`config.mk`:
```
export PLATFORM = ihp-sg13g2
export DESIGN_NAME = seq_divider_16x8
export DESIGN_NICKNAME = d
export VERILOG_FILES = /design/src/rtl/arith_pkg.sv /design/src/rtl/seq_divider_16x8_div_step.sv /design/src/rtl/seq_divider_16x8.sv
export SDC_FILE = /design/constraint.sdc
export NUM_CORES = 1
export LEC_CHECK = 0
export BUFFER_PORTS_ARGS = -buffer_cell sg13g2_buf_4
export CORE_ASPECT_RATIO = 0.8
export CORE_MARGIN = 24
export CORE_UTILIZATION = 55
export CTS_CLUSTER_DIAMETER = 60
export DETAILED_ROUTE_END_ITERATION = 8
export GPL_ROUTABILITY_DRIVEN = 1
export HOLD_SLACK_MARGIN = 0.1
export PLACE_DENSITY = 0.82
export SLEW_MARGIN = 20
export SYNTH_ARGS = -nofsm -noshare
export SYNTH_HDL_FRONTEND = slang
export SYNTH_SLANG_ARGS = --single-unit
```
`constraint.sdc`:
```
create_clock -name clk -period 4.52 [get_ports clk]
set_input_delay 0.904 -clock clk [delete_from_list [all_inputs] [get_ports clk]]
set_output_delay 0.904 -clock clk [all_outputs]
set_load 0.02 [all_outputs]
```
`src/rtl/arith_pkg.sv`:
```
// Shared arithmetic-unit definitions: divider FSM states, NZVC flag bit
// positions and the quotient reported on divide errors.
package arith_pkg;
    typedef enum logic [1:0] {IDLE, CALC, DONE} div_state_e;

    localparam int N_BIT = 3;
    localparam int Z_BIT = 2;
    localparam int V_BIT = 1;
    localparam int C_BIT = 0;

    localparam logic [7:0] DIV_ERR_Q = 8'hFF;
endpackage

```
`src/rtl/seq_divider_16x8_div_step.sv`:
```
// One restoring-division iteration: shift the next dividend bit into the
// partial remainder and subtract the divisor when it fits.
module div_step #(
    parameter int W = 8
) (
    input  logic [W:0]   r_in,
    input  logic         q_msb,
    input  logic [W-1:0] divisor,
    output logic [W:0]   r_out,
    output logic         q_bit
);
    logic [W:0] shifted;
    logic [W:0] diff;

    // Full-width compare keeps the trial subtract exact even if r_in[W] were set.
    assign q_bit   = {r_in, q_msb} >= {2'b00, divisor};
    assign shifted = {r_in[W-1:0], q_msb};
    assign diff    = shifted - {1'b0, divisor};
    assign r_out   = q_bit ? diff : shifted;
endmodule

```
`src/rtl/seq_divider_16x8.sv`:
```
// Multi-cycle unsigned restoring divider, 2W-bit dividend by W-bit divisor,
// with start/busy/done handshake and NZVC flags.
module seq_divider_16x8
    import arith_pkg::*;
#(
    parameter int W = 8
) (
    input  logic           clk,
    input  logic           rst,
    input  logic           start,
    input  logic [2*W-1:0] dividend,
    input  logic [W-1:0]   divisor,
    output logic           busy,
    output logic           done,
    output logic [W-1:0]   quotient,
    output logic [W-1:0]   remainder,
    output logic [3:0]     NZVC
);
    localparam int CW = $clog2(W);

    div_state_e    state, state_nxt;
    logic [W:0]    r;
    logic [W-1:0]  q;
    logic [W-1:0]  dvsr;
    logic [CW-1:0] cnt;
    logic [W:0]    r_step;
    logic          q_bit;
    logic [W-1:0]  q_next;
    logic          op_err;
    logic          last;
    logic [3:0]    err_flags;
    logic [3:0]    ok_flags;

    // divisor==0 is covered too, since any high byte is >= 0.
    assign op_err = dividend[2*W-1:W] >= divisor;
    assign last   = cnt == '0;
    assign q_next = {q[W-2:0], q_bit};

    div_step #(.W(W)) u_step (
        .r_in    (r),
        .q_msb   (q[W-1]),
        .divisor (dvsr),
        .r_out   (r_step),
        .q_bit   (q_bit)
    );

    always_comb begin
        err_flags        = '0;
        err_flags[N_BIT] = DIV_ERR_Q[7];
        err_flags[Z_BIT] = DIV_ERR_Q == '0;
        err_flags[V_BIT] = 1'b1;
        err_flags[C_BIT] = divisor == '0;
        ok_flags         = '0;
        ok_flags[N_BIT]  = q_next[W-1];
        ok_flags[Z_BIT]  = q_next == '0;
    end

    always_ff @(posedge clk) begin
        if (rst) state <= IDLE;
        else     state <= state_nxt;
    end

    always_comb begin
        state_nxt = state;
        busy      = state != IDLE;
        done      = state == DONE;
        case (state)
            IDLE:    if (start) state_nxt = op_err ? DONE : CALC;
            CALC:    if (last) state_nxt = DONE;
            DONE:    state_nxt = IDLE;
            default: state_nxt = IDLE;
        endcase
    end

    always_ff @(posedge clk) begin
        if (rst) begin
            r         <= '0;
            q         <= '0;
            dvsr      <= '0;
            cnt       <= '0;
            quotient  <= '0;
            remainder <= '0;
            NZVC      <= '0;
        end else begin
            case (state)
                IDLE: if (start) begin
                    dvsr <= divisor;
                    if (op_err) begin
                        quotient  <= W'(DIV_ERR_Q);
                        remainder <= '0;
                        NZVC      <= err_flags;
                    end else begin
                        r   <= {1'b0, dividend[2*W-1:W]};
                        q   <= dividend[W-1:0];
                        cnt <= CW'(W-1);
                    end
                end
                CALC: begin
                    r   <= r_step;
                    q   <= q_next;
                    cnt <= cnt - 1'b1;
                    if (last) begin
                        quotient  <= q_next;
                        remainder <= r_step[W-1:0];
                        NZVC      <= ok_flags;
                    end
                end
                default: ;
            endcase
        end
    end
endmodule

```
==> reports/metrics.yaml, run 1 <==
run_status:
  outcome: "finished, final reports clean"
final_layout:
  drive_gt1_share_pct: 12.5
  nNetsFinal: 479
  antenna_cells: 0
  post-route-util_pct: 71.2
  final_common_cell: "buf_4"
  areaGrowthSynthToFinish_pct: 23.1
  n_fill_cell: 445
  fin_cells: 457
  final_cell_mix: "buf_4 (57), dfrbpq_1 (49), tiehi (49)"
setup_path:
  cp_top_family: "simple AND/OR/NAND/NOR gates"
  worstPathCellList: "buf_4, nand2b_1, a221oi_1, a221oi_1, a221oi_1, nor2_1, nor4_1, or3_1, buf_1, buf_1, nand3b_1, o21ai_1"
  cp-start-kind: "input port"
  worst-path-buf-inv: 3
  crit_arrival_ps: 2550
  cpMostUsedCell: "a221oi_1"
  critPathMaxStageDelay_ps: 220
  cp_slowest_cell: "or3_1"
  critPathKind: "input port to register"
  crit_fanout: 8
  crit_path_end_kind: "register"
  required_ps: 4620
clocking:
  cts_hold_buffers: 0
  clockRootBuffer: "buf_4"
  clock_latency_ps: 240
  cts-buffers-inserted: 9
  cts_tree: "built"
  cts.sinks: 49
  path_clk_slew_ps: 50
  htreeDepth: 3
  post-cts-setup-buffer-count: 0
  cts-resized-gates: 0
  ctsLongestPathBuffers: 2
die:
  core-area_um2: 9020
  start_util_pct: 57.9
  nWellTaps: 0
  io_pins: 49
  die_h_um: 135
  die_x_um: 157
  dieArea_um2: 21200
  fp-row-count: 22
sta:
  layout_setup_ws_ps: 2060
  hold_violations: 0
  fin_tns_setup_ps: 0
  finClkSkew_ps: 6.75
  drv_fanout: 0
  fin_crit_sh_pct: 54.3
  setup_viol: 0
  max-slew-margin-rel_pct: 87.7
  max_freq_mhz: 407
  fin_crit_ps: 2460
  slew_violations: 0
  rsz0062_at_grt: "false"
  tightest_slew_ps: 309
placed_design:
  place.gp.congestion: 0.522
  hpwl_um: 8810
  placed_cells: 441
  port_buffers: 48
  dpl_worst_slack_ps: 1860
synthesis:
  syn_area_per_cell_um2: 15.2
  synth_compound_area_share_pct: 15.2
  yosysSeqAreaShare_pct: 46.0
  synthSimpleGateAreaFrac_pct: 25.8
  ys_types: 27
  ys_warn_count: 1
  ys_ff_latch: 49
  postSynthCellCount: 343
  synthMuxAreaShare_pct: 3.48
  netlist_area_um2: 5220
  synthXorXnorAreaFrac_pct: 3.61
  synth_comb_area_leader: "simple AND/OR/NAND/NOR gates"
global_route:
  antenna_found_initial: 0
  grtUsageTotal_pct: 7.00
  overflow: 0
  grt_pass1_wl_um: 16900
  grt_pass1_vias: 2750
  grt_max_degree: 9
routing:
  top_layer: "Metal4"
  drt_pass1_iterations: 4
  drt.antenna.violating_nets: 0
  wl_metal3_um: 5000
  wire_per_inst_um: 23.3
  finalWirelength_um: 10700
  vias_per_cell: 5.77
  wl_metal2_um: 5440
  drc_errors: 0
  drtIter0Drc: 234
  wl_metal4_um: 221
  num_vias: 2636
power:
  p_leak_nw: 195
  irDropWorstVdd_v: 0.00144
  power.density_nw_per_um2: 181
worst_hold_path:
  hold_path.class: "register to register"
flow_run:
  maxCapViolations: 0
[worst min-delay path, stage by stage (launching register included)]
cell	delay, ps
dfrbpq_1	190
nand2_1	30
a21oi_1	50
[cells in the mapped netlist (all sizes together)]
cell type | n | share of area [%]
nor2 | 22 | 3.1
xnor2 | 7 | 1.9
nand3 | 9 | 1.6
and3 | 3 | 0.73
a22oi | 1 | 0.21
a21oi | 23 | 4.0
nor3 | 15 | 2.6
or3 | 2 | 0.49
dfrbpq | 49 | 46
a221oi | 18 | 5.0
xor2 | 6 | 1.7
buf | 20 | 3.2
nand2b | 24 | 4.2
nand4 | 10 | 2.1
a21o | 3 | 0.73
and2 | 3 | 0.52
mux2 | 10 | 3.5
or2 | 6 | 1.0
nand3b | 9 | 2.2
nor2b | 15 | 2.6
nand2 | 28 | 3.9
inv | 25 | 2.6
nor4 | 4 | 0.83
tiehi | 1 | 0.14
o21ai | 30 | 5.2
[final cells by class]
class / instances / area, um2 / area share [%]
Multi-Input combinational cell: 248 / 2510 / 39.0
Sequential cell: 49 / 2400 / 37.4
Timing Repair Buffer: 70 / 856 / 13.3
Tie cell: 49 / 356 / 5.54
Inverter: 25 / 136 / 2.12
Clock buffer: 9 / 131 / 2.03
Clock inverter: 7 / 38.1 / 0.593
[cells by family (layout without fill, tap and decap cells)]
kind of cell / count (synthesis) / in the layout
flops: 49 / 49
compound gates: 75 / 75
mux: 10 / 10
buf+inv: 45 / 111
simple gates: 150 / 150
xor+xnor: 13 / 13
other cells: 1 / 49
[metrics by stage]
| step | power [mW] | instance area [um2] | hold slack (ps) |
|---|---|---|---|
| 2_1_floorplan | 0.899 | 5570 | 283 |
| 3_3_place_gp | 0.984 | 6260 | 283 |
| 3_5_place_dp | 0.995 | 6260 | 289 |
| 4_1_cts | 1.17 | 6420 | 304 |
| 5_1_grt | 1.22 | 6420 | 317 |
| 6_report | 1.16 | 6420 | 298 |
[metal layers]
| layer | vias to the layer above | global-route usage [%] |
|---|---|---|
| Metal1 | 1403 | - |
| Metal2 | 1183 | 16.9 |
| Metal3 | 50 | 11.6 |
| Metal4 | 0 | 0.0874 |
| Metal5 | - | 0 |
[report_power, final]
part / switching, mW / internal, mW
sequential: 0.0304 / 0.658
clock: 0.0984 / 0.0780
combinational: 0.166 / 0.133
[registers in the layout (all words and copies together), names as in the netlist]
| name | count |
|---|---|
| NZVC | 3 |
| r | 9 |
| remainder | 8 |
| state | 2 |
| dvsr | 8 |
| quotient | 8 |
| cnt | 3 |
| q | 8 |
[final timing paths]
check | from | to | slack, ps | depth (start not counted)
hold / removal | NZVC[2]$_SDFFE_PP0P_ | NZVC[2]$_SDFFE_PP0P_ | 300 | 2
setup / recovery | dividend[9] | remainder[4]$_SDFFE_PP0P_ | 2060 | 12
setup reg to reg | q[7]$_SDFFE_PP0P_ | r[1]$_SDFFE_PP0P_ | 2600 | 10
hold reg to reg | NZVC[2]$_SDFFE_PP0P_ | NZVC[2]$_SDFFE_PP0P_ | 300 | 2
Note: power is estimated with default switching activity, not from simulation.
==> run 2, diff against run 1 <==
ABC_AREA = 1   (was default)
PLACE_DENSITY = 0.83   (was 0.82)
clock period = 2.6 ns   (was 4.52 ns; I/O delays follow)
==> run 2 against run 1 <==
Synthesized cell count is 2.3% lower. Clock power is 74% higher. Critical path type is now register to register. Critical path depth rose by 6. Non-clock buffer count down 1. Highest routed layer is now Metal5. Power rose by 85%.
==> reports/metrics.yaml, run 2 <==
sta:
  slew_violations: 0
  rsz0062_at_grt: "false"
  finClkSkew_ps: 6.21
  fin_crit_ps: 1990
  max_freq_mhz: 503
  max-slew-margin-rel_pct: 87.9
  fin_tns_setup_ps: 0
  tightest_slew_ps: 304
  fin_crit_sh_pct: 76.4
  setup_viol: 0
  drv_fanout: 0
  hold_violations: 0
final_layout:
  final_cell_mix: "buf_4 (57), nor2_1 (56), dfrbpq_1 (49), tiehi (49), o21ai_1 (44)"
  largest_reg_flops: 9
  drive_gt1_share_pct: 15.6
  post-route-util_pct: 73.5
  n_fill_cell: 421
  areaGrowthSynthToFinish_pct: 26.2
  fin_cells: 455
  final_common_cell: "buf_4"
  nNetsFinal: 477
  antenna_cells: 0
  multi_input_area_um2: 2100
  largest-register: "r"
  seqCellArea_um2: 2400
routing:
  drtIter0Drc: 126
  num_vias: 2471
  drc_errors: 0
  wl_metal2_um: 5120
  wl_metal3_um: 4450
  wire_per_inst_um: 22.1
  drt_pass1_iterations: 4
  drt.antenna.violating_nets: 0
  wl_metal4_um: 458
  vias_per_cell: 5.43
  finalWirelength_um: 10000
synthesis:
  yosysMostFrequentCell: "nor2_1"
  yosys-top-cells-count: "nor2_1 (56), dfrbpq_1 (49), o21ai_1 (44), a21oi_1 (36), nand2_1 (34)"
  synth_top_cells_by_area: "dfrbpq_1 (50%), nor2_1 (8.4%), o21ai_1 (8.3%)"
  yosysSeqAreaShare_pct: 49.8
  netlist_area_um2: 4820
  ys_ff_latch: 49
  synth_top_area_share_pct: 49.8
  postSynthCellCount: 335
  syn_area_per_cell_um2: 14.4
  ys_warn_count: 1
  ys_types: 24
  yosysTopAreaCell: "dfrbpq_1"
  ys.flop_type: "dfrbpq_1"
setup_path:
  required_ps: 2710
  cp_slowest_cell: "nor2_2"
  crit_arrival_ps: 2100
  critPathKind: "register to register"
  cp-start-kind: "register"
  critPathMaxStageDelay_ps: 270
  cpMostUsedCell: "nand2_2"
  crit_fanout: 8
  worstPathCellList: "inv_4, nor2_2, o21ai_1, nand2_1, nand2_2, nand2_2, nand2_2, nand2_2, nand3_1, nand3_1, nand2_2, nand2_2, nand3_1, nor2_2, nand2_1, o21ai_1, nor2_1, nor2_1"
  crit_path_end_kind: "register"
power:
  power.density_nw_per_um2: 355
  sw_frac_of_total_pct: 27.1
  p_leak_nw: 164
  intPower_mw: 1.57
  seq_power_share_pct: 58.4
  power_mw: 2.16
  p_clk_share_pct: 14.3
  irDropWorstVdd_v: 0.00422
  combPwrFrac_pct: 27.3
  p_switching_uw: 584
run_status:
  outcome: "finished, final reports clean"
placed_design:
  hpwl_um: 8360
  place.gp.congestion: 0.494
  port_buffers: 48
  placed_cells: 439
global_route:
  grt_pass1_vias: 2554
  overflow: 0
  antenna_found_initial: 0
  grtUsageTotal_pct: 6.98
  grt_pass1_wl_um: 16000
  grt_max_degree: 9
clocking:
  clockRootBuffer: "buf_4"
  cts-resized-gates: 0
  post-cts-setup-buffer-count: 0
  clock_latency_ps: 240
  path_clk_slew_ps: 50
  htreeDepth: 3
  ctsLongestPathBuffers: 2
  cts.sinks: 49
  cts_tree: "built"
  cts_hold_buffers: 0
  cts-buffers-inserted: 9
die:
  nWellTaps: 0
  io_pins: 49
  die_h_um: 132
  die_x_um: 153
  fp-row-count: 21
  core-area_um2: 8270
  start_util_pct: 58.3
  dieArea_um2: 20100
worst_hold_path:
  hold_path.class: "register to register"
flow_run:
  maxCapViolations: 0
-- run 2: changes by cell type after synthesis, sizes merged, moves of 9 or more --
cell,before,now
nand3b,9,0
a21oi,23,36
mux2,10,0
nor2b,15,3
nor2,22,59
nand2,28,41
inv,25,36
a221oi,18,0
nand2b,24,7
o21ai,30,44
-- run 2: critical path: cells and delay by family, from the launching register on --
family,cells,cell delay [ps]
buf+inv,1,40
flops,1,230
simple gates,15,1390
compound gates,2,200
-- run 2: layer usage --
layer / vias up / global-route usage (%) / share of wire, %
Metal1: 1331 / - / -
Metal2: 1063 / 17.0 / 51
Metal3: 73 / 11.5 / 44
Metal4: 4 / 0 / 4.6
Metal5: - / 0 / 0.14
-- run 2: area by class of cell --
type	instances	area share [%]
flip-flops and latches	49	39.5
multi-input cells	236	34.6
repair buffers	69	14.0
tie cells	49	5.85
clock inverters	7	0.627
inverters	36	3.37
clock buffers	9	2.15
-- run 2: worst paths after layout --
path / start / to / slack (ps) / cells after the start
setup / recovery: dvsr[0]$_SDFFE_PP0P_ / remainder[2]$_SDFFE_PP0P_ / 610 / 18
hold / removal: dvsr[1]$_SDFFE_PP0P_ / dvsr[1]$_SDFFE_PP0P_ / 310 / 2
setup reg to reg: dvsr[0]$_SDFFE_PP0P_ / remainder[2]$_SDFFE_PP0P_ / 610 / 18
hold reg to reg: dvsr[1]$_SDFFE_PP0P_ / dvsr[1]$_SDFFE_PP0P_ / 310 / 2
-- run 2: through the flow --
step	worst slack [ps]	instance area [um2]	hold WS [ps]
2_1_floorplan	835	5170	277
6_report	613	6080	314
3_3_place_gp	547	5910	298
3_5_place_dp	408	5910	298
5_1_grt	434	6080	337
4_1_cts	636	6080	315
-- run 2: power groups by stage --
stage	Combinational, mW	Clock (mW)	Sequential (mW)
2_1_floorplan	0.348	0	1.29
4_1_cts	0.592	0.314	1.26
6_report	0.589	0.308	1.26
3_5_place_dp	0.590	0	1.27
3_3_place_gp	0.569	0	1.27
5_1_grt	0.654	0.341	1.27
-- run 2: cells by family after synthesis --
family / after synthesis / share of synthesized area (%)
AOI/OAI and AO/OA: 87 / 16.6
xor gates and xnor gates: 12 / 3.62
buffers and inverters: 49 / 6.40
DFF: 49 / 49.8
other: 1 / 0.151
and+or+nand+nor: 137 / 23.4
